The PDK used here is IHP SG13G2 with a modified .lib file: the timing, capacitance and power values were changed, while the .lef, .gds and wire RC files are unchanged. All results below are for the modified .lib, and differ from what the original PDK gives.

--- src/rtl/cdr_pkg.sv ---
// ---------------------------------------------------------------------------
// cdr_pkg
// Shared types and constants for the XAUI receive-lane CDR loop filter.
//   PI_BITS  : width of the phase-interpolator code (quadrant + fine step)
//   STEP_ACQ : code step applied per decision while acquiring
//   STEP_TRK : code step applied per decision while tracking
//   cdr_state_e : loop filter states
//   cdr_dir_e   : per-window decision
//   pi_step()   : modulo-2^PI_BITS code update
// ---------------------------------------------------------------------------
package cdr_pkg;

  localparam int PI_BITS = 6;

  localparam logic [PI_BITS-1:0] STEP_ACQ = 6'd2;
  localparam logic [PI_BITS-1:0] STEP_TRK = 6'd1;

  typedef enum logic [1:0] {
    ACQ   = 2'd0,
    TRACK = 2'd1,
    HOLD  = 2'd2
  } cdr_state_e;

  typedef enum logic [1:0] {
    HOLD_D = 2'd0,
    UP     = 2'd1,
    DN     = 2'd2
  } cdr_dir_e;

  // Quadrant wrap is legal, so the code simply rolls over in both directions.
  function automatic logic [PI_BITS-1:0] pi_step(
    input logic [PI_BITS-1:0] code,
    input cdr_dir_e           dir,
    input logic [PI_BITS-1:0] step
  );
    logic [PI_BITS-1:0] res;
    case (dir)
      UP:      res = code + step;
      DN:      res = code - step;
      default: res = code;
    endcase
    return res;
  endfunction

endpackage

--- src/rtl/cdr_phase_ctrl_if.sv ---
// ---------------------------------------------------------------------------
// cdr_phase_ctrl_if
// Bundles the phase-detector votes, freeze control and PI code outputs.
//   pd_valid, early, late : bang-bang phase-detector vote for this cycle
//   freeze                : hold vs/lock and discard votes while high
//   vs[5:0]               : PI code (vs[5:4] quadrant, vs[3:0] fine step)
//   lock                  : loop locked
//   ovr_en, ovr_code      : code override (present only with CDR_OVERRIDE_EN)
// Modports: master = vote source / consumer of vs, slave = cdr_phase_ctrl.
// ---------------------------------------------------------------------------
interface cdr_phase_ctrl_if;
  import cdr_pkg::*;

  logic               pd_valid;
  logic               early;
  logic               late;
  logic               freeze;
  logic [PI_BITS-1:0] vs;
  logic               lock;
`ifdef CDR_OVERRIDE_EN
  logic               ovr_en;
  logic [PI_BITS-1:0] ovr_code;
`endif

  modport master (
`ifdef CDR_OVERRIDE_EN
    output ovr_en,
    output ovr_code,
`endif
    output pd_valid,
    output early,
    output late,
    output freeze,
    input  vs,
    input  lock
  );

  modport slave (
`ifdef CDR_OVERRIDE_EN
    input  ovr_en,
    input  ovr_code,
`endif
    input  pd_valid,
    input  early,
    input  late,
    input  freeze,
    output vs,
    output lock
  );

endinterface

--- src/rtl/cdr_vote_window.sv ---
// ---------------------------------------------------------------------------
// cdr_vote_window
// Accumulates bang-bang votes over VOTE_LEN valid samples and reports the
// window decision.
//   clk, rst_n : lane clock, async active-low reset
//   i_valid    : vote present this cycle
//   i_early    : +1 vote (when not also late)
//   i_late     : -1 vote (when not also early)
//   i_clear    : discard the current window (dominates everything)
//   o_close    : high for the one cycle in which the window is full
//   o_dir      : decision of the full window (valid with o_close)
// The window is held full for one cycle so the consumer can act on the next
// edge; a sample arriving in that cycle opens the next window, so
// back-to-back votes are never lost.
// ---------------------------------------------------------------------------
module cdr_vote_window
  import cdr_pkg::*;
#(
  parameter int VOTE_LEN = 8,
  parameter int THRESH   = 3
) (
  input  logic     clk,
  input  logic     rst_n,
  input  logic     i_valid,
  input  logic     i_early,
  input  logic     i_late,
  input  logic     i_clear,
  output logic     o_close,
  output cdr_dir_e o_dir
);

  localparam int CW = $clog2(VOTE_LEN) + 1;
  localparam int SW = $clog2(VOTE_LEN) + 2;

  localparam logic [CW-1:0]        FULL  = CW'(VOTE_LEN);
  localparam logic signed [SW-1:0] THR_P = SW'(THRESH);
  localparam logic signed [SW-1:0] THR_N = -THR_P;

  logic [CW-1:0]        r_cnt;
  logic signed [SW-1:0] r_sum;
  logic [CW-1:0]        w_cnt_nxt;
  logic signed [SW-1:0] w_sum_nxt;
  logic signed [SW-1:0] w_vote;
  logic                 w_full;

  assign w_full  = (r_cnt == FULL);
  assign o_close = w_full;

  // Vote decode: contradictory or empty votes still occupy a window slot.
  always_comb begin
    w_vote = {SW{1'b0}};
    case ({i_early, i_late})
      2'b10:   w_vote = SW'(1);
      2'b01:   w_vote = {SW{1'b1}};
      default: w_vote = {SW{1'b0}};
    endcase
  end

  // Window decision from the accumulated sum.
  always_comb begin
    o_dir = HOLD_D;
    if (r_sum >= THR_P) begin
      o_dir = UP;
    end else if (r_sum <= THR_N) begin
      o_dir = DN;
    end else begin
      o_dir = HOLD_D;
    end
  end

  // Next sample count / sum.
  always_comb begin
    w_cnt_nxt = r_cnt;
    w_sum_nxt = r_sum;
    if (i_clear) begin
      w_cnt_nxt = {CW{1'b0}};
      w_sum_nxt = {SW{1'b0}};
    end else if (w_full) begin
      if (i_valid) begin
        w_cnt_nxt = CW'(1);
        w_sum_nxt = w_vote;
      end else begin
        w_cnt_nxt = {CW{1'b0}};
        w_sum_nxt = {SW{1'b0}};
      end
    end else if (i_valid) begin
      w_cnt_nxt = r_cnt + CW'(1);
      w_sum_nxt = r_sum + w_vote;
    end else begin
      w_cnt_nxt = r_cnt;
      w_sum_nxt = r_sum;
    end
  end

  // Window state registers.
  always_ff @(posedge clk or negedge rst_n) begin
    if (!rst_n) begin
      r_cnt <= {CW{1'b0}};
      r_sum <= {SW{1'b0}};
    end else begin
      r_cnt <= w_cnt_nxt;
      r_sum <= w_sum_nxt;
    end
  end

endmodule

--- src/rtl/cdr_phase_ctrl.sv ---
// ---------------------------------------------------------------------------
// cdr_phase_ctrl
// Digital CDR loop filter driving the 4-quadrant phase interpolator code.
//   clk    : lane digital clock
//   rst_n  : asynchronous active-low reset
//   bus    : cdr_phase_ctrl_if.slave (pd_valid, early, late, freeze in;
//            vs[5:0], lock out; ovr_en/ovr_code in with CDR_OVERRIDE_EN)
// Optional feature macro: CDR_OVERRIDE_EN (adds the code override inputs).
// ACQ steps by 2 codes until LOCK_CNT quiet windows, TRACK steps by 1 and
// drops lock after UNLOCK_RUN same-direction steps, HOLD freezes the loop.
// ---------------------------------------------------------------------------
module cdr_phase_ctrl
  import cdr_pkg::*;
#(
  parameter int VOTE_LEN   = 8,
  parameter int THRESH     = 3,
  parameter int LOCK_CNT   = 32,
  parameter int UNLOCK_RUN = 4
) (
  input logic             clk,
  input logic             rst_n,
  cdr_phase_ctrl_if.slave bus
);

  localparam int LCW = $clog2(LOCK_CNT + 1);
  localparam int RW  = $clog2(UNLOCK_RUN + 1);

  localparam logic [LCW-1:0] LOCK_LAST = LCW'(LOCK_CNT - 1);
  localparam logic [RW-1:0]  RUN_TRIP  = RW'(UNLOCK_RUN);

  cdr_state_e         r_state,    w_state_nxt;
  cdr_state_e         r_saved,    w_saved_nxt;
  cdr_dir_e           r_last_dir, w_last_dir_nxt;
  logic [PI_BITS-1:0] r_vs,       w_vs_nxt;
  logic               r_lock,     w_lock_nxt;
  logic [LCW-1:0]     r_lock_cnt, w_lock_cnt_nxt;
  logic [RW-1:0]      r_run,      w_run_nxt;
  logic [RW-1:0]      w_run_inc;

  logic               w_close;
  cdr_dir_e           w_dir;
  logic               w_clear;
  logic               w_ovr_en;
  logic [PI_BITS-1:0] w_ovr_code;

`ifdef CDR_OVERRIDE_EN
  assign w_ovr_en   = bus.ovr_en;
  assign w_ovr_code = bus.ovr_code;
`else
  assign w_ovr_en   = 1'b0;
  assign w_ovr_code = {PI_BITS{1'b0}};
`endif

  // Freeze or override throws away whatever the window has collected.
  assign w_clear = bus.freeze | w_ovr_en;

  cdr_vote_window #(
    .VOTE_LEN (VOTE_LEN),
    .THRESH   (THRESH)
  ) u_window (
    .clk     (clk),
    .rst_n   (rst_n),
    .i_valid (bus.pd_valid),
    .i_early (bus.early),
    .i_late  (bus.late),
    .i_clear (w_clear),
    .o_close (w_close),
    .o_dir   (w_dir)
  );

  // Loop FSM next-state, code and counter updates.
  always_comb begin
    w_state_nxt    = r_state;
    w_saved_nxt    = r_saved;
    w_last_dir_nxt = r_last_dir;
    w_vs_nxt       = r_vs;
    w_lock_nxt     = r_lock;
    w_lock_cnt_nxt = r_lock_cnt;
    w_run_nxt      = r_run;
    // A step opposite to the previous one restarts the run at 1.
    w_run_inc      = (w_dir == r_last_dir) ? (r_run + RW'(1)) : RW'(1);

    if (w_ovr_en) begin
      w_state_nxt    = ACQ;
      w_saved_nxt    = ACQ;
      w_last_dir_nxt = HOLD_D;
      w_vs_nxt       = w_ovr_code;
      w_lock_nxt     = 1'b0;
      w_lock_cnt_nxt = {LCW{1'b0}};
      w_run_nxt      = {RW{1'b0}};
    end else if (bus.freeze) begin
      // Remember where to resume only on the way in, not while parked.
      if (r_state != HOLD) begin
        w_saved_nxt = r_state;
        w_state_nxt = HOLD;
      end else begin
        w_saved_nxt = r_saved;
      end
    end else if (r_state == HOLD) begin
      w_state_nxt = r_saved;
    end else if (w_close) begin
      case (r_state)
        ACQ: begin
          if (w_dir == HOLD_D) begin
            if (r_lock_cnt == LOCK_LAST) begin
              w_state_nxt    = TRACK;
              w_lock_nxt     = 1'b1;
              w_lock_cnt_nxt = {LCW{1'b0}};
              w_run_nxt      = {RW{1'b0}};
            end else begin
              w_lock_cnt_nxt = r_lock_cnt + LCW'(1);
            end
          end else begin
            w_vs_nxt       = pi_step(r_vs, w_dir, STEP_ACQ);
            w_lock_cnt_nxt = {LCW{1'b0}};
          end
        end
        TRACK: begin
          if (w_dir == HOLD_D) begin
            w_run_nxt = {RW{1'b0}};
          end else begin
            // The tripping step is still applied at tracking size.
            w_vs_nxt       = pi_step(r_vs, w_dir, STEP_TRK);
            w_last_dir_nxt = w_dir;
            if (w_run_inc == RUN_TRIP) begin
              w_state_nxt    = ACQ;
              w_lock_nxt     = 1'b0;
              w_run_nxt      = {RW{1'b0}};
              w_lock_cnt_nxt = {LCW{1'b0}};
            end else begin
              w_run_nxt = w_run_inc;
            end
          end
        end
        default: begin
          w_state_nxt = r_state;
        end
      endcase
    end else begin
      w_state_nxt = r_state;
    end
  end

  // Loop state, PI code and counters.
  always_ff @(posedge clk or negedge rst_n) begin
    if (!rst_n) begin
      r_state    <= ACQ;
      r_saved    <= ACQ;
      r_last_dir <= HOLD_D;
      r_vs       <= {PI_BITS{1'b0}};
      r_lock     <= 1'b0;
      r_lock_cnt <= {LCW{1'b0}};
      r_run      <= {RW{1'b0}};
    end else begin
      r_state    <= w_state_nxt;
      r_saved    <= w_saved_nxt;
      r_last_dir <= w_last_dir_nxt;
      r_vs       <= w_vs_nxt;
      r_lock     <= w_lock_nxt;
      r_lock_cnt <= w_lock_cnt_nxt;
      r_run      <= w_run_nxt;
    end
  end

  assign bus.vs   = r_vs;
  assign bus.lock = r_lock;

endmodule
--- src/flat_wrapper.sv ---
// flat-port wrapper written by rule: the top's interface ports become plain ports
module cdr_phase_ctrl_flat import cdr_pkg::*;
#(
  parameter int VOTE_LEN   = 8,
  parameter int THRESH     = 3,
  parameter int LOCK_CNT   = 32,
  parameter int UNLOCK_RUN = 4
)
  (clk, rst_n, bus_pd_valid, bus_early, bus_late, bus_freeze, bus_vs, bus_lock);
  cdr_phase_ctrl_if bus_i ();
  input logic clk;
  input logic rst_n;
  input wire logic [$bits(bus_i.pd_valid)-1:0] bus_pd_valid;
  input wire logic [$bits(bus_i.early)-1:0] bus_early;
  input wire logic [$bits(bus_i.late)-1:0] bus_late;
  input wire logic [$bits(bus_i.freeze)-1:0] bus_freeze;
  output wire logic [$bits(bus_i.vs)-1:0] bus_vs;
  output wire logic [$bits(bus_i.lock)-1:0] bus_lock;
  assign bus_i.pd_valid = bus_pd_valid;
  assign bus_i.early = bus_early;
  assign bus_i.late = bus_late;
  assign bus_i.freeze = bus_freeze;
  assign bus_vs = bus_i.vs;
  assign bus_lock = bus_i.lock;
  cdr_phase_ctrl #(.VOTE_LEN(VOTE_LEN), .THRESH(THRESH), .LOCK_CNT(LOCK_CNT), .UNLOCK_RUN(UNLOCK_RUN)) u_core (.clk(clk), .rst_n(rst_n), .bus(bus_i));
endmodule
--- config.mk ---
export PLATFORM = ihp-sg13g2
export DESIGN_NAME = cdr_phase_ctrl_flat
export DESIGN_NICKNAME = d
export VERILOG_FILES = /design/src/rtl/cdr_pkg.sv /design/src/rtl/cdr_phase_ctrl_if.sv /design/src/rtl/cdr_vote_window.sv /design/src/rtl/cdr_phase_ctrl.sv /design/src/flat_wrapper.sv
export SDC_FILE = /design/constraint.sdc
export NUM_CORES = 1
export LEC_CHECK = 0
export BUFFER_PORTS_ARGS = -buffer_cell sg13g2_buf_2
export CORE_MARGIN = 20
export CORE_UTILIZATION = 50
export CTS_BUF_LIST = sg13g2_buf_8
export DETAILED_ROUTE_END_ITERATION = 6
export LIB_FILES = /design/modified/sg13g2_stdcell_typ_1p20V_25C.lib
export PLACE_DENSITY = 0.7
export SYNTH_ARGS = -nofsm -noshare
export SYNTH_HDL_FRONTEND = slang
export SYNTH_SLANG_ARGS = --single-unit
--- constraint.sdc ---
create_clock -name clk -period 1.9 [get_ports clk]
set_input_delay 0.285 -clock clk [delete_from_list [all_inputs] [get_ports clk]]
set_output_delay 0.285 -clock clk [all_outputs]
set_load 0.1 [all_outputs]
--- ihp-sg13g2_excerpts/config.mk ---
# Excerpt of ihp-sg13g2/config.mk
# The design's config.mk overrides what is set with ?=.
export DONT_USE_CELLS += \
sg13g2_lgcp_1 \
sg13g2_sighold \
sg13g2_slgcp_1 \
sg13g2_dfrbp_2
export IO_PLACER_V ?= Metal2
export IO_PLACER_H ?= Metal3
export MIN_ROUTING_LAYER    ?= Metal2
export MAX_ROUTING_LAYER    ?= Metal5
--- ihp-sg13g2_excerpts/tech.lef ---
# Excerpt of ihp-sg13g2/lef/sg13g2_tech.lef
LAYER Metal1
  TYPE ROUTING ;
  DIRECTION HORIZONTAL ;
  PITCH 0.42 ;
  WIDTH 0.16 ;
END Metal1
LAYER Metal2
  TYPE ROUTING ;
  DIRECTION VERTICAL ;
  PITCH 0.48 ;
  WIDTH 0.20 ;
END Metal2
LAYER Metal3
  TYPE ROUTING ;
  DIRECTION HORIZONTAL ;
  PITCH 0.42 ;
  WIDTH 0.20 ;
END Metal3
LAYER Metal4
  TYPE ROUTING ;
  DIRECTION VERTICAL ;
  PITCH 0.48 ;
  WIDTH 0.20 ;
END Metal4
LAYER Metal5
  TYPE ROUTING ;
  DIRECTION HORIZONTAL ;
  PITCH 0.42 ;
  WIDTH 0.20 ;
END Metal5
# Excerpt of ihp-sg13g2/lef/sg13g2_stdcell.lef
SITE CoreSite
  CLASS CORE ;
  SIZE 0.48 BY 3.78 ;
END CoreSite
--- ihp-sg13g2_excerpts/setRC.tcl ---
# Excerpt of ihp-sg13g2/setRC.tcl
# kohm/um and pF/um, for estimates until the routed wires are extracted.
set_layer_rc -layer Metal2 -resistance 2.53519E-03 -capacitance 1.69121E-04
set_layer_rc -layer Metal3 -resistance 1.54329E-03 -capacitance 1.82832E-04
set_layer_rc -layer Metal4 -resistance 6.31424E-04 -capacitance 1.66454E-04
set_layer_rc -layer Metal5 -resistance 6.84051E-04 -capacitance 8.57431E-05
set_wire_rc -signal -resistance 2.07259E-03 -capacitance 1.73072E-04
set_wire_rc -clock -resistance 2.48603E-03 -capacitance 1.44812E-04
--- ihp-sg13g2_excerpts/modified/cells.lib ---
/* modified .lib (not the original values) */
/* An excerpt, not the whole library; the values are the modified ones that the flow read. Cells:
   for some kinds of gate, the type with the most total area after synthesis (run 1). It also covers
   part of the worst setup path after layout (run 1). Delay tables are given for some arcs of that
   path, cut to the rows and columns near its slews and loads. Where several tables fit an arc's
   edges, the slowest sets its delay; tables that set no delay on this path are left out. The other
   tables are samples, cut to their first index points. Everything else is left out. */
/* /design/modified/sg13g2_stdcell_typ_1p20V_25C.lib (modified) */
library (sg13g2_stdcell_typ_1p20V_25C) {
  delay_model : table_lookup;
  capacitive_load_unit (1,pf);
  leakage_power_unit : "1pW";
  time_unit : "1ns";
  voltage_unit : "1V";
  nom_voltage : 1.2;
  power_lut_template (POWER_7x7ds1) {
    variable_1 : input_transition_time;
    variable_2 : total_output_net_capacitance;
  }
  lu_table_template (TIMING_DELAY_7x7ds1) {
    variable_1 : input_net_transition;
    variable_2 : total_output_net_capacitance;
  }
  power_lut_template (passive_POWER_7x1ds1) {
    variable_1 : input_transition_time;
  }
  cell (sg13g2_a21oi_1) {
    area : 9.072;
    cell_leakage_power : 107.608;
    pin (Y) {
      direction : "output";
      function : "!((A1*A2)+B1)";
      max_capacitance : 0.3;
    }
    pin (A1) {
      direction : "input";
      capacitance : 0.00337559;
    }
    pin (A2) {
      direction : "input";
      capacitance : 0.00341543;
    }
    pin (B1) {
      direction : "input";
      capacitance : 0.00322368;
    }
  }
  cell (sg13g2_a22oi_1) {
    area : 10.8486;
    pin (Y) {
      direction : "output";
      function : "!((A1*A2)+(B1*B2))";
      max_capacitance : 0.3;
      timing () {
        related_pin : "A1";
        timing_sense : negative_unate;
        timing_type : combinational;
        when : "(A2 * B1)";
        cell_fall (TIMING_DELAY_7x7ds1) {
          index_1 ("0.0966, 0.174, 0.3294");
          index_2 ("0.001, 0.0234");
          values ( \
            "0.093586, 0.223502", \
            "0.118654, 0.269516", \
            "0.153952, 0.342945" \
          );
        }
      }
    }
    pin (A1) {
      direction : "input";
      capacitance : 0.00347604;
    }
    pin (A2) {
      direction : "input";
      capacitance : 0.00346717;
    }
    pin (B1) {
      direction : "input";
      capacitance : 0.00340241;
    }
    pin (B2) {
      direction : "input";
      capacitance : 0.00337724;
    }
  }
  cell (sg13g2_and2_1) {
    area : 9.072;
    cell_leakage_power : 236.689;
    pin (X) {
      direction : "output";
      function : "(A*B)";
      max_capacitance : 0.3;
      timing () {
        related_pin : "A";
        timing_sense : positive_unate;
        timing_type : combinational;
        cell_rise (TIMING_DELAY_7x7ds1) {
          index_1 ("0.0186, 0.0966");
          index_2 ("0.001, 0.0234");
          values ( \
            "0.0609937, 0.124275", \
            "0.0906082, 0.154785" \
          );
        }
      }
    }
    pin (A) {
      direction : "input";
      capacitance : 0.00244086;
    }
    pin (B) {
      direction : "input";
      capacitance : 0.00243468;
    }
  }
  cell (sg13g2_buf_1) {
    area : 7.2576;
    cell_leakage_power : 207.396;
    pin (X) {
      direction : "output";
      function : "A";
      max_capacitance : 0.3;
      timing () {
        related_pin : "A";
        timing_sense : positive_unate;
        timing_type : combinational;
        cell_rise (TIMING_DELAY_7x7ds1) {
          index_1 ("0.0186, 0.0966, 0.174");
          index_2 ("0.001, 0.0234, 0.039");
          values ( \
            "0.0377727, 0.0876394, 0.120757", \
            "0.0630605, 0.113413, 0.146585", \
            "0.0788789, 0.129792, 0.162901" \
          );
        }
      }
    }
    pin (A) {
      direction : "input";
      capacitance : 0.00244446;
    }
  }
  cell (sg13g2_dfrbpq_1) {
    area : 48.9888;
    cell_leakage_power : 740.248;
    pin (Q) {
      direction : "output";
      function : "IQ";
      max_capacitance : 0.3;
      timing () {
        related_pin : "CLK";
        timing_sense : non_unate;
        timing_type : rising_edge;
        cell_rise (TIMING_DELAY_7x7ds1) {
          index_1 ("0.0186, 0.0966, 0.174");
          index_2 ("0.0234, 0.039, 0.0648");
          values ( \
            "0.225987, 0.270169, 0.343477", \
            "0.264896, 0.309197, 0.382139", \
            "0.290955, 0.335244, 0.408175" \
          );
        }
      }
    }
    pin (CLK) {
      direction : "input";
      capacitance : 0.00315744;
      internal_power () {
        rise_power (passive_POWER_7x1ds1) {
          index_1 ("0.0186, 0.0966");
          values ( \
            "0.0170121, 0.0164172" \
          );
        }
      }
    }
    pin (D) {
      direction : "input";
      capacitance : 0.00161837;
    }
    pin (RESET_B) {
      direction : "input";
      capacitance : 0.00579879;
    }
    ff (IQ,IQN) {
      clear : "RESET_B'";
      clocked_on : "CLK";
      next_state : "D";
    }
  }
  cell (sg13g2_inv_1) {
    area : 5.4432;
    cell_leakage_power : 60.4831;
    pin (Y) {
      direction : "output";
      function : "!(A)";
      max_capacitance : 0.3;
      timing () {
        related_pin : "A";
        timing_sense : negative_unate;
        timing_type : combinational;
        cell_rise (TIMING_DELAY_7x7ds1) {
          index_1 ("0.0186, 0.0966");
          index_2 ("0.001, 0.0234");
          values ( \
            "0.0255002, 0.105272", \
            "0.0493934, 0.15795" \
          );
        }
      }
    }
    pin (A) {
      direction : "input";
      capacitance : 0.0029248;
    }
  }
  cell (sg13g2_mux2_1) {
    area : 18.144;
    cell_leakage_power : 468.044;
    pin (X) {
      direction : "output";
      function : "(!S*A0)+(S*A1)";
      max_capacitance : 0.3;
      timing () {
        related_pin : "A0";
        timing_sense : positive_unate;
        timing_type : combinational;
        cell_rise (TIMING_DELAY_7x7ds1) {
          index_1 ("0.0186, 0.0966");
          index_2 ("0.001, 0.0234");
          values ( \
            "0.0878716, 0.166418", \
            "0.127371, 0.206288" \
          );
        }
      }
    }
    pin (A0) {
      direction : "input";
      capacitance : 0.00386496;
    }
    pin (A1) {
      direction : "input";
      capacitance : 0.00400961;
    }
    pin (S) {
      direction : "input";
      capacitance : 0.00701993;
    }
  }
  cell (sg13g2_nand2_1) {
    area : 7.2576;
    cell_leakage_power : 153.554;
    pin (Y) {
      direction : "output";
      function : "!(A*B)";
      max_capacitance : 0.3;
    }
    pin (A) {
      direction : "input";
      capacitance : 0.00357855;
    }
    pin (B) {
      direction : "input";
      capacitance : 0.00369287;
    }
  }
  cell (sg13g2_nand2_2) {
    area : 10.8864;
    pin (Y) {
      direction : "output";
      function : "!(A*B)";
      max_capacitance : 0.6;
      timing () {
        related_pin : "B";
        timing_sense : negative_unate;
        timing_type : combinational;
        cell_fall (TIMING_DELAY_7x7ds1) {
          index_1 ("0.0186, 0.0966, 0.174");
          index_2 ("0.001, 0.0468, 0.078");
          values ( \
            "0.0389062, 0.154495, 0.231625", \
            "0.0665324, 0.197377, 0.275339", \
            "0.0820425, 0.233975, 0.315469" \
          );
        }
      }
    }
    pin (A) {
      direction : "input";
      capacitance : 0.00693361;
    }
    pin (B) {
      direction : "input";
      capacitance : 0.00708428;
    }
  }
  cell (sg13g2_nor2_1) {
    area : 7.2576;
    cell_leakage_power : 79.6066;
    pin (Y) {
      direction : "output";
      function : "!(A+B)";
      max_capacitance : 0.3;
      timing () {
        related_pin : "A";
        timing_sense : negative_unate;
        timing_type : combinational;
        cell_rise (TIMING_DELAY_7x7ds1) {
          index_1 ("0.0186, 0.0966, 0.174");
          index_2 ("0.001, 0.0234");
          values ( \
            "0.0423674, 0.174646", \
            "0.0662667, 0.20608", \
            "0.0792527, 0.233508" \
          );
        }
      }
    }
    pin (A) {
      direction : "input";
      capacitance : 0.0040441;
    }
    pin (B) {
      direction : "input";
      capacitance : 0.00388235;
    }
  }
  cell (sg13g2_o21ai_1) {
    area : 9.072;
    cell_leakage_power : 212.755;
    pin (Y) {
      direction : "output";
      function : "!((A1+A2)*B1)";
      max_capacitance : 0.3;
      timing () {
        related_pin : "B1";
        timing_sense : negative_unate;
        timing_type : combinational;
        when : "(!A1 * A2)";
        cell_fall (TIMING_DELAY_7x7ds1) {
          index_1 ("0.174, 0.3294, 0.6408");
          index_2 ("0.001, 0.0234");
          values ( \
            "0.0667215, 0.212564", \
            "0.081832, 0.268255", \
            "0.101321, 0.34858" \
          );
        }
      }
      internal_power () {
        related_pin : "B1";
        rise_power (POWER_7x7ds1) {
          index_1 ("0.0186, 0.0966");
          index_2 ("0.001, 0.0234");
          values ( \
            "0.00283087, 0.00368933", \
            "0.0025745, 0.00329479" \
          );
        }
      }
    }
    pin (A1) {
      direction : "input";
      capacitance : 0.00404586;
    }
    pin (A2) {
      direction : "input";
      capacitance : 0.00400872;
    }
    pin (B1) {
      direction : "input";
      capacitance : 0.00385156;
    }
  }
  cell (sg13g2_or2_1) {
    area : 9.072;
    cell_leakage_power : 112.597;
    pin (X) {
      direction : "output";
      function : "(A+B)";
      max_capacitance : 0.3;
      timing () {
        related_pin : "A";
        timing_sense : positive_unate;
        timing_type : combinational;
        cell_rise (TIMING_DELAY_7x7ds1) {
          index_1 ("0.0186, 0.0966, 0.174");
          index_2 ("0.001, 0.0234, 0.039");
          values ( \
            "0.0620034, 0.134575, 0.182351", \
            "0.102883, 0.176031, 0.223865", \
            "0.129247, 0.20335, 0.25114" \
          );
        }
      }
    }
    pin (A) {
      direction : "input";
      capacitance : 0.00239469;
    }
    pin (B) {
      direction : "input";
      capacitance : 0.00222821;
    }
  }
  cell (sg13g2_xnor2_1) {
    area : 14.5152;
    cell_leakage_power : 327.209;
    pin (Y) {
      direction : "output";
      function : "!(A^B)";
      max_capacitance : 0.3;
      timing () {
        related_pin : "A";
        timing_sense : non_unate;
        timing_type : combinational;
        cell_rise (TIMING_DELAY_7x7ds1) {
          index_1 ("0.0186, 0.0966");
          index_2 ("0.001, 0.0234, 0.039");
          values ( \
            "0.0451488, 0.154724, 0.229368", \
            "0.0680084, 0.181424, 0.25637" \
          );
        }
      }
      internal_power () {
        related_pin : "B";
        rise_power (POWER_7x7ds1) {
          index_1 ("0.0186, 0.0966");
          index_2 ("0.001, 0.0234");
          values ( \
            "0.0120911, 0.0120408", \
            "0.0115786, 0.0118182" \
          );
        }
      }
    }
    pin (A) {
      direction : "input";
      capacitance : 0.00680237;
    }
    pin (B) {
      direction : "input";
      capacitance : 0.00615686;
    }
  }
}
(results with the modified .lib)
==> Cells and area after synthesis (run 1), for the excerpt's cell types <==
{ "synth_cells_by_type": {"columns": ["cell_type", "n", "total_area_um2"], "rows": [
  ["dfrbpq_1", 31, 1518.7],
  ["o21ai_1", 20, 181.4],
  ["xnor2_1", 11, 159.7],
  ["a21oi_1", 13, 117.9],
  ["nand2_1", 14, 101.6],
  ["nor2_1", 14, 101.6],
  ["and2_1", 8, 72.6],
  ["mux2_1", 3, 54.4],
  ["inv_1", 9, 49.0],
  ["a22oi_1", 4, 43.4],
  ["or2_1", 4, 36.3],
  ["buf_1", 4, 29.0],
  ["nand2_2", 2, 21.8],
  ["other types (20)", 72, 794.7],
  ["all cells", 209, 3282.1]
]} }

==> Slew, load and delay along the final worst setup path (run 1) <==
Extracted parasitics: loads include the wires, and delays are computed at the effective capacitance, not at the whole load.
{ "layout_launch": {"path_type": "flip-flop to flip-flop", "launch_clock_arrival_ns": 0.1238} }
{ "layout_arcs": {"columns": ["cell_type", "arc", "edge_in_out", "input_wire_delay_ns", "input_transition_ns", "load_pF", "arc_delay_ns", "t_out_ns"], "rows": [
  ["dfrbpq_1", "CLK -> Q", "rise -> rise", 0.0000, 0.0184, 0.0400, 0.2726, 0.3964],
  ["nand2_2", "B -> Y", "rise -> fall", 0.0004, 0.1704, 0.0195, 0.1420, 0.5388],
  ["a21oi_1", "A1 -> Y", "fall -> rise", 0.0004, 0.1042, 0.0191, 0.2302, 0.7694],
  ["a22oi_1", "A1 -> Y", "rise -> fall", 0.0003, 0.2282, 0.0199, 0.2690, 1.0387],
  ["o21ai_1", "A1 -> Y", "fall -> rise", 0.0002, 0.2082, 0.0315, 0.3761, 1.4150],
  ["o21ai_1", "B1 -> Y", "rise -> fall", 0.0004, 0.3627, 0.0050, 0.1184, 1.5338],
  ["a21o_1", "A2 -> X", "fall -> fall", 0.0000, 0.0968, 0.0042, 0.1735, 1.7074]
]} }
{ "layout_capture": {"arrival_time_ns": 1.7074, "required_time_ns": 1.9016, "setup_slack_ns": 0.1942} }

(results with the modified .lib)
==> results of run 1 <==
## registers in the layout, indices dropped and copies added (netlist names)
register,cells
u_core.bus.vs,6
u_core.r_lock_cnt,6
u_core.u_window.r_sum,5
u_core.u_window.r_cnt,4
u_core.r_run,3
u_core.r_last_dir,2
u_core.r_saved,2
u_core.r_state,2
u_core.bus.lock,1
## cell usage after synthesis
cell and n:
or2_1 4, or3_1 1, nor2b_2 1, inv_2 1, nor4_1 7, and3_1 2, nand4_1 4, nor2b_1 7
or2_2 1, a21oi_2 1, buf_1 4, xor2_1 6, nor3_1 7, xnor2_1 11, and2_1 8, dfrbpq_1 31
nand3b_1 5, nand3_1 8, o21ai_1 20, nor2_1 14, a21o_1 4, a221oi_1 3, mux2_1 3, or3_2 1
nand2_1 14, nor2_2 2, and4_1 1, a21oi_1 13, a22oi_1 4, nand2b_1 9, nand2b_2 1, nand2_2 2
inv_1 9
## path summary, 6_finish.rpt
kind | slack, ns | cells past startpoint | end
worst max-delay path | 0.19 | 6 | u_core.r_lock_cnt[3]
worst min-delay path | 0.27 | 1 | u_core.r_lock_cnt[5]
worst max register to register | 0.19 | 6 | u_core.r_lock_cnt[3]
worst min register to register | 0.27 | 1 | u_core.r_lock_cnt[5]
max in group asynchronous | 1.14 | 3 | u_core.bus.vs[1]
min in group asynchronous | 0.32 | 1 | u_core.bus.lock
## power by group through the flow
stage          combinational (mW)  clock [mW]  sequential, mW
6_report                    0.102       0.541            1.39
5_1_grt                     0.113       0.585            1.39
4_1_cts                     0.102       0.556            1.39
3_5_place_dp                0.102           0            1.39
3_3_place_gp               0.0994           0            1.39
2_1_floorplan              0.0742           0            1.39
## worst max-delay path: cells and delay by family (launching register included)
| kind | cells | cell delay (ns) |
|---|---|---|
| simple gates | 1 | 0.14 |
| flops | 1 | 0.27 |
| compound gates | 5 | 1.17 |
## routing by layer
layer | share of wire | track usage
Metal2 | 0.51 | 0.145
Metal3 | 0.46 | 0.0856
Metal4 | 0.029 | 0
Metal5 | 0 | 0
## stage by stage
stage          setup WS (ns)  power, mW  utilization  hold WS, ns
2_1_floorplan          0.361       1.47            -        0.253
3_3_place_gp           0.346       1.49        0.568        0.266
3_5_place_dp           0.201       1.50        0.568        0.267
4_1_cts                0.184       2.04        0.604        0.274
5_1_grt               0.0443       2.08        0.604        0.286
6_report               0.194       2.03        0.604        0.270
## logic make-up after synthesis
family / Yosys count / share of synthesized area
compound gates: 45 / 0.138
xor+xnor: 17 / 0.0752
buf+inv: 14 / 0.0260
flops: 31 / 0.463
mux: 3 / 0.0166
simple gates: 99 / 0.282
## cell type report
class | instances | area (um^2)
Fill cell | 313 | 2410
Multi-Input combinational cell | 164 | 1680
Sequential cell | 31 | 1520
Clock buffer | 9 | 212
Timing Repair Buffer | 26 | 210
Inverter | 10 | 56.2
Clock inverter | 1 | 5.44
==> impl_metrics.py, run 1 <==
metrics = {
    "timing": {
        "clock.fmax_ghz": 0.586,
        "finalSetupTns_ns": 0,
        "drv_fanout": 0,
        "relSlewSlack": 0.855,
        "setup_violations": 0,
        "rsz0062_at_grt": "false",
        "post-route-min-period_ns": 1.71,
        "hold_violations": 0,
        "worstMarginPinSlew_ns": 0.363,
        "post-route-period-util": 0.898,
        "skew_ns": 0.00175,
        "drv_slew": 0,
    },
    "power_and_ir_drop": {
        "power.switching_uw": 261,
        "powerDensity_nw_per_um2": 551,
        "pwr-share-clk": 0.267,
        "p_int_mw": 1.77,
        "netSwitchingFraction": 0.129,
        "seqPwrFrac": 0.683,
        "p_leak_nw": 191,
        "pwr-share-comb": 0.050,
        "vdd_drop_max_v": 0.00331,
    },
    "yosys": {
        "yosysSeqAreaShare": 0.463,
        "avgSynthCellArea_um2": 15.7,
        "synth_cell_type_count": 33,
        "syn_area_um2": 3280,
        "yosys_warnings": 1,
        "synth_largest_area_cell": "dfrbpq_1",
        "synthesis.nets": 215,
        "yosys-top-cells-area": "dfrbpq_1, o21ai_1, xnor2_1",
        "synth_seq_cells": 31,
        "synth_top_area_share": 0.463,
        "syn_inst": 209,
    },
    "grt": {
        "grt_pass1_wl_um": 9010,
        "track_usage": 0.0557,
        "gr-total-overflow": 0,
        "grt_pass1_vias": 1532,
        "antenna_found_initial": 0,
        "grt_start_max_net_pins": 9,
    },
    "finish": {
        "num_antenna_cells": 0,
        "nNetsFinal": 248,
        "final_cell_mix": "dfrbpq_1, o21ai_1, nor2_1, nand2_1, buf_1",
        "layout-drive-gt1-share": 0.129,
        "final_common_cell": "dfrbpq_1",
        "final_area_um2": 3680,
        "stdcell_count": 241,
        "area_growth_pct": 12.2,
    },
    "outcome": {
        "status": "finished clean",
    },
    "floorplan": {
        "row_count": 20,
        "die-area_um2": 14600,
        "start_util": 0.538,
        "core_um2": 6100,
        "die_h_um": 121,
        "io_pins": 13,
        "die_x_um": 121,
        "num_tap_cells": 0,
    },
    "setup_path": {
        "worstPathRequired_ns": 1.90,
        "start_kind": "flip-flop",
        "criticalPathCategory": "reg2reg",
        "crit_start": "u_core.u_window.r_sum[0]",
        "r2r_start": "u_core.u_window.r_sum[0]",
        "crit_chain": "nand2_2 -> a21oi_1 -> a22oi_1 -> o21ai_1 -> o21ai_1 -> a21o_1",
        "crit_top_cell": "o21ai_1",
        "slowest_delay_ns": 0.38,
        "cp_max_fo": 8,
        "endpoint_kind": "flip-flop",
        "cp_slowest_cell": "o21ai_1",
        "timing.critical_path.arrival_ns": 1.71,
    },
    "cts": {
        "holdBufCountCts": 0,
        "htreeDepth": 3,
        "clock_sinks": 31,
        "insertion_delay_ns": 0.12,
        "clk_path_buf_depth": 2,
        "numCtsBuffers": 9,
        "cts_repair_resize_count": 0,
        "cts_setup_buffers": 0,
        "ctsRootBufferMaster": "buf_8",
        "clkTransAtPathRegs_ns": 0.02,
        "cts_tree": "built",
    },
    "routing": {
        "wirelength_um": 5260,
        "wl_per_cell_um": 21.8,
        "ant_nets": 0,
        "wl_metal4_um": 155,
        "first_pass_iters": 4,
        "drtIter0Drc": 80,
        "vias_per_cell": 6.45,
        "drc": 0,
        "wl_metal2_um": 2700,
        "metal3_length_um": 2400,
        "dr_total_vias": 1555,
    },
    "job": {
        "cap_violations": 0,
    },
    "placement": {
        "place_congestion": 0.475,
        "place_inst": 231,
        "place_area_um2": 3460,
        "portBuffers": 12,
        "place_hpwl_um": 3970,
    },
    "min_path": {
        "hold_class": "reg2reg",
        "hold_path_startpoint": "u_core.r_lock_cnt[5]",
    },
}
Note: power is estimated with default switching activity, not from simulation.
==> run 2: changes to the inputs <==
BUFFER_PORTS_ARGS = -buffer_cell sg13g2_buf_4   (was -buffer_cell sg13g2_buf_2)
(results with the modified .lib)
==> impl_metrics.py, run 2 (same netlist as run 1, synthesis figures left out) <==
metrics = {
    "outcome": {
        "status": "finished clean",
    },
    "routing": {
        "drc": 0,
        "first_pass_iters": 4,
        "drtIter0Drc": 71,
        "ant_nets": 0,
        "dr_total_vias": 1522,
        "vias_per_cell": 6.32,
        "wirelength_um": 5450,
        "wl_per_cell_um": 22.6,
    },
    "floorplan": {
        "row_count": 20,
        "start_util": 0.538,
        "core_um2": 6100,
        "die-area_um2": 14600,
        "die_x_um": 121,
        "io_pins": 13,
        "die_h_um": 121,
        "num_tap_cells": 0,
    },
    "timing": {
        "worstMarginPinSlew_ns": 0.375,
        "rsz0062_at_grt": "false",
        "clock.fmax_ghz": 0.587,
        "post-route-min-period_ns": 1.70,
        "drv_slew": 0,
        "finalSetupTns_ns": 0,
        "relSlewSlack": 0.850,
        "post-route-period-util": 0.896,
        "hold_violations": 0,
        "setup_violations": 0,
        "skew_ns": 0.00218,
        "drv_fanout": 0,
        "hold_ws_ns": 0.270,
    },
    "grt": {
        "track_usage": 0.0581,
        "antenna_found_initial": 0,
        "grt_pass1_vias": 1596,
        "gr-total-overflow": 0,
        "grt_pass1_wl_um": 9300,
        "grt_start_max_net_pins": 9,
    },
    "finish": {
        "fin_util": 0.615,
        "nNetsFinal": 248,
        "final_common_cell": "dfrbpq_1",
        "area_growth_pct": 14.2,
        "final_cell_mix": "dfrbpq_1, o21ai_1, nor2_1, nand2_1, buf_1",
        "layout-drive-gt1-share": 0.129,
        "num_antenna_cells": 0,
    },
    "cts": {
        "cts_tree": "built",
        "cts_repair_resize_count": 0,
        "clkTransAtPathRegs_ns": 0.02,
        "htreeDepth": 3,
        "cts_setup_buffers": 0,
        "clock_sinks": 31,
        "ctsRootBufferMaster": "buf_8",
        "clk_path_buf_depth": 2,
        "insertion_delay_ns": 0.13,
        "holdBufCountCts": 0,
        "numCtsBuffers": 9,
    },
    "min_path": {
        "min_path_cells": 1,
        "hold_class": "reg2reg",
    },
    "setup_path": {
        "slowest_delay_ns": 0.39,
        "worstPathRequired_ns": 1.91,
        "start_kind": "flip-flop",
        "crit_top_cell": "o21ai_1",
        "path_buf_inv": 0,
        "cp_top_family": "compound AO/OA/AOI/OAI gates",
        "r2r_cells": 6,
        "path_depth": 6,
        "rrSetupSlack_ns": 0.20,
        "cp_slowest_cell": "o21ai_1",
        "crit_chain": "nand2_2 -> a21oi_1 -> a22oi_1 -> o21ai_1 -> o21ai_1 -> a21o_1",
        "timing.critical_path.arrival_ns": 1.71,
        "cp_max_fo": 8,
        "endpoint_kind": "flip-flop",
        "criticalPathCategory": "reg2reg",
    },
    "power_and_ir_drop": {
        "p_leak_nw": 189,
        "powerDensity_nw_per_um2": 545,
        "vdd_drop_max_v": 0.00457,
    },
    "placement": {
        "place_congestion": 0.472,
        "portBuffers": 12,
        "place_hpwl_um": 4120,
    },
    "job": {
        "cap_violations": 0,
    },
}
[run 2: changes by cell type in the layout (fill, tap and decap cells not counted)]
| cell | delta |
|---|---|
| buf_2 | -12 |
| buf_4 | +12 |
[run 2: cell type report]
cell class / instances / area, um^2
clock buffers: 9 / 212
repair buffers: 26 / 276
inverters: 10 / 56.2
fillers: 316 / 2350
multi-input cells: 164 / 1680
clock inverters: 1 / 5.44
flip-flops and latches: 31 / 1520
[run 2: metrics by stage]
step                worst slack, ns  power, mW  cells  cell area (um^2)
floorplan                     0.361       1.47    209              3280
global placement              0.343       1.50    231              3530
detailed placement            0.223       1.50    231              3530
CTS                           0.218       2.05    241              3750
global route                 0.0266       2.09    241              3750
finish                        0.197       2.04    241              3750
[run 2: power breakdown]
group / switching (mW) / internal [mW] / total, mW
combinational: 0.0562 / 0.0494 / 0.106
sequential: 0.0140 / 1.37 / 1.39
clock: 0.199 / 0.349 / 0.549
total: 0.269 / 1.77 / 2.04
[run 2: worst paths after layout]
kind / endpoint / startpoint
worst max-delay path: u_core.r_lock_cnt[1] / u_core.u_window.r_sum[0]
worst min-delay path: u_core.r_lock_cnt[5] / u_core.r_lock_cnt[5]
worst max register to register: u_core.r_lock_cnt[1] / u_core.u_window.r_sum[0]
worst min register to register: u_core.r_lock_cnt[5] / u_core.r_lock_cnt[5]
max in group asynchronous: u_core.r_run[0] / rst_n
min in group asynchronous: u_core.bus.lock / rst_n
[run 2: routing by layer]
layer	routed length (um)	global-route usage	up-vias
Metal5	0	0	-
Metal4	91	0.000331	0
Metal3	2500	0.0948	23
Metal1	-	-	819
Metal2	2850	0.143	680
==> run 3: changes to the inputs <==
ABC_AREA = 1   (was unset)
PLACE_DENSITY = 0.69   (was 0.7)
SETUP_SLACK_MARGIN = 0.2   (was unset)
clock period = 2 ns   (was 1.9 ns; I/O delays follow)
(results with the modified .lib)
==> impl_metrics.py, run 3 <==
metrics = {
    "routing": {
        "wirelength_um": 4970,
        "drtIter0Drc": 45,
        "drc": 0,
        "first_pass_iters": 4,
        "ant_nets": 0,
        "wl_per_cell_um": 19.0,
        "vias_per_cell": 5.75,
        "dr_total_vias": 1506,
    },
    "min_path": {
        "hold_path_startpoint": "u_core.r_run[2]",
        "hold_class": "reg2reg",
    },
    "yosys": {
        "synth_top_area_share": 0.461,
        "yosys_warnings": 1,
        "synthSimpleGateAreaFrac": 0.261,
        "synth-compound-area-share": 0.145,
        "synth_xor_area_frac": 0.0704,
        "syn_area_um2": 3300,
        "synth_comb_area_leader": "simple AND/OR/NAND/NOR gates",
        "ys.flop_type": "dfrbpq_1",
        "synth_cell_type_count": 27,
        "yosysMostFrequentCell": "dfrbpq_1",
        "yosysSeqAreaShare": 0.461,
        "synth_common_cells": "dfrbpq_1, nor2_1, inv_1",
        "synth_largest_area_cell": "dfrbpq_1",
        "avgSynthCellArea_um2": 14.1,
        "yosys-top-cells-area": "dfrbpq_1, o21ai_1, nor2_1",
        "synth_seq_cells": 31,
        "synth_mux_area_frac": 0,
        "synthesis.nets": 239,
        "syn_inst": 233,
    },
    "cts": {
        "clkTransAtPathRegs_ns": 0.02,
        "ctsRootBufferMaster": "buf_8",
        "cts_setup_buffers": 0,
        "clk_path_buf_depth": 2,
        "htreeDepth": 3,
        "numCtsBuffers": 9,
        "cts_tree": "built",
        "clock_sinks": 31,
        "insertion_delay_ns": 0.13,
    },
    "floorplan": {
        "num_tap_cells": 0,
        "die_x_um": 121,
        "core_um2": 6100,
        "die-area_um2": 14700,
        "die_h_um": 121,
        "start_util": 0.541,
        "io_pins": 13,
        "row_count": 20,
    },
    "placement": {
        "portBuffers": 12,
        "place_congestion": 0.464,
        "place_inst": 252,
        "place_hpwl_um": 3760,
    },
    "timing": {
        "clock.fmax_ghz": 0.624,
        "skew_ns": 0.00112,
        "worstMarginPinSlew_ns": 0.327,
        "finalSetupTns_ns": 0,
        "hold_violations": 0,
        "relSlewSlack": 0.870,
        "setup_violations": 0,
        "post-route-min-period_ns": 1.60,
        "drv_fanout": 0,
        "post-route-period-util": 0.802,
        "rsz0062_at_grt": "false",
        "drv_slew": 0,
    },
    "power_and_ir_drop": {
        "pwr-share-comb": 0.151,
        "seqPwrFrac": 0.624,
        "p_int_mw": 1.88,
        "p_leak_nw": 189,
        "netSwitchingFraction": 0.184,
        "vdd_drop_max_v": 0.00368,
        "pwr-share-clk": 0.226,
        "power.switching_uw": 424,
        "powerDensity_nw_per_um2": 617,
    },
    "finish": {
        "nNetsFinal": 269,
        "area_growth_pct": 13.4,
        "stdcell_count": 262,
        "layout-drive-gt1-share": 0.153,
        "n_fill_cell": 313,
        "final_cell_mix": "dfrbpq_1, nor2_1, inv_1, nand2_1, o21ai_1",
        "final_common_cell": "dfrbpq_1",
        "num_antenna_cells": 0,
    },
    "setup_path": {
        "criticalPathCategory": "reg2reg",
        "start_kind": "flip-flop",
        "crit_start": "u_core.u_window.r_sum[1]",
        "rrSetupSlack_ns": 0.40,
        "crit_chain": "nand2_1 -> nand2_1 -> nand2b_1 -> xnor2_1 -> nor2_2 -> nand4_1 -> nand2_1 -> nand2_2 -> a21oi_1 -> o21ai_1",
        "cp_max_fo": 5,
        "crit_top_cell": "nand2_1",
        "path_buf_inv": 0,
        "cp_top_family": "simple AND/OR/NAND/NOR gates",
        "slowest_delay_ns": 0.24,
        "worstPathRequired_ns": 2.00,
        "timing.critical_path.arrival_ns": 1.60,
        "r2r_start": "u_core.u_window.r_sum[1]",
        "cp_slowest_cell": "dfrbpq_1",
        "endpoint_kind": "flip-flop",
    },
    "grt": {
        "grt_start_max_net_pins": 9,
        "grt_pass1_vias": 1545,
        "gr-total-overflow": 0,
        "antenna_found_initial": 0,
        "grt_pass1_wl_um": 8700,
        "track_usage": 0.0550,
    },
    "outcome": {
        "status": "finished clean",
    },
    "job": {
        "cap_violations": 0,
    },
}
## run 3: worst paths after layout
kind,endpoint,cells past startpoint
max reg2reg,u_core.r_lock_cnt[3],10
max in group asynchronous,u_core.bus.vs[0],3
max,u_core.r_lock_cnt[3],10
min reg2reg,u_core.r_run[2],1
min,u_core.r_run[2],1
min in group asynchronous,u_core.r_lock_cnt[2],1
## run 3: logic make-up after synthesis
family	Yosys count
AO/OA/AOI/OAI	51
XOR/XNOR	16
buffers and inverters	34
flip-flops	31
AND/OR/NAND/NOR	101
## run 3: what timing repair did
item	in CTS	in global routing
setup endpoints to repair	0	2
hold buffers	0	0
resized for setup	0	1
## run 3: power by group through the flow
stage	sequential, mW	clock [mW]	combinational [mW]
5_1_grt	1.45	0.559	0.383
3_3_place_gp	1.45	0	0.342
4_1_cts	1.44	0.531	0.348
6_report	1.44	0.521	0.348
3_5_place_dp	1.45	0	0.346
2_1_floorplan	1.44	0	0.281
## run 3: final cells by class
class | count | area, um^2 | share of cell area
Clock buffer | 9 | 212 | 0.0568
Sequential cell | 31 | 1520 | 0.406
Timing Repair Buffer | 21 | 241 | 0.0645
Clock inverter | 1 | 5.44 | 0.00146
Inverter | 32 | 189 | 0.0505
Multi-Input combinational cell | 168 | 1570 | 0.421
## run 3: per-stage QoR
step	setup WS [ns]	instance area, um^2	util	power, mW	hold WS [ns]
3_3_place_gp	0.389	3520	0.577	1.79	0.275
6_report	0.396	3740	0.613	2.31	0.279
4_1_cts	0.347	3740	0.613	2.32	0.282
3_5_place_dp	0.389	3520	0.577	1.79	0.276
5_1_grt	0.227	3740	0.613	2.39	0.296
2_1_floorplan	0.548	3300	-	1.72	0.265
## run 3: routing by layer
| layer | share of wire | wire length [um] | track usage | vias up |
|---|---|---|---|---|
| Metal1 | - | - | - | 840 |
| Metal3 | 0.44 | 2170 | 0.0798 | 22 |
| Metal2 | 0.54 | 2700 | 0.148 | 644 |
| Metal4 | 0.021 | 106 | 0.000658 | 0 |
| Metal5 | 0 | 0 | 0 | - |
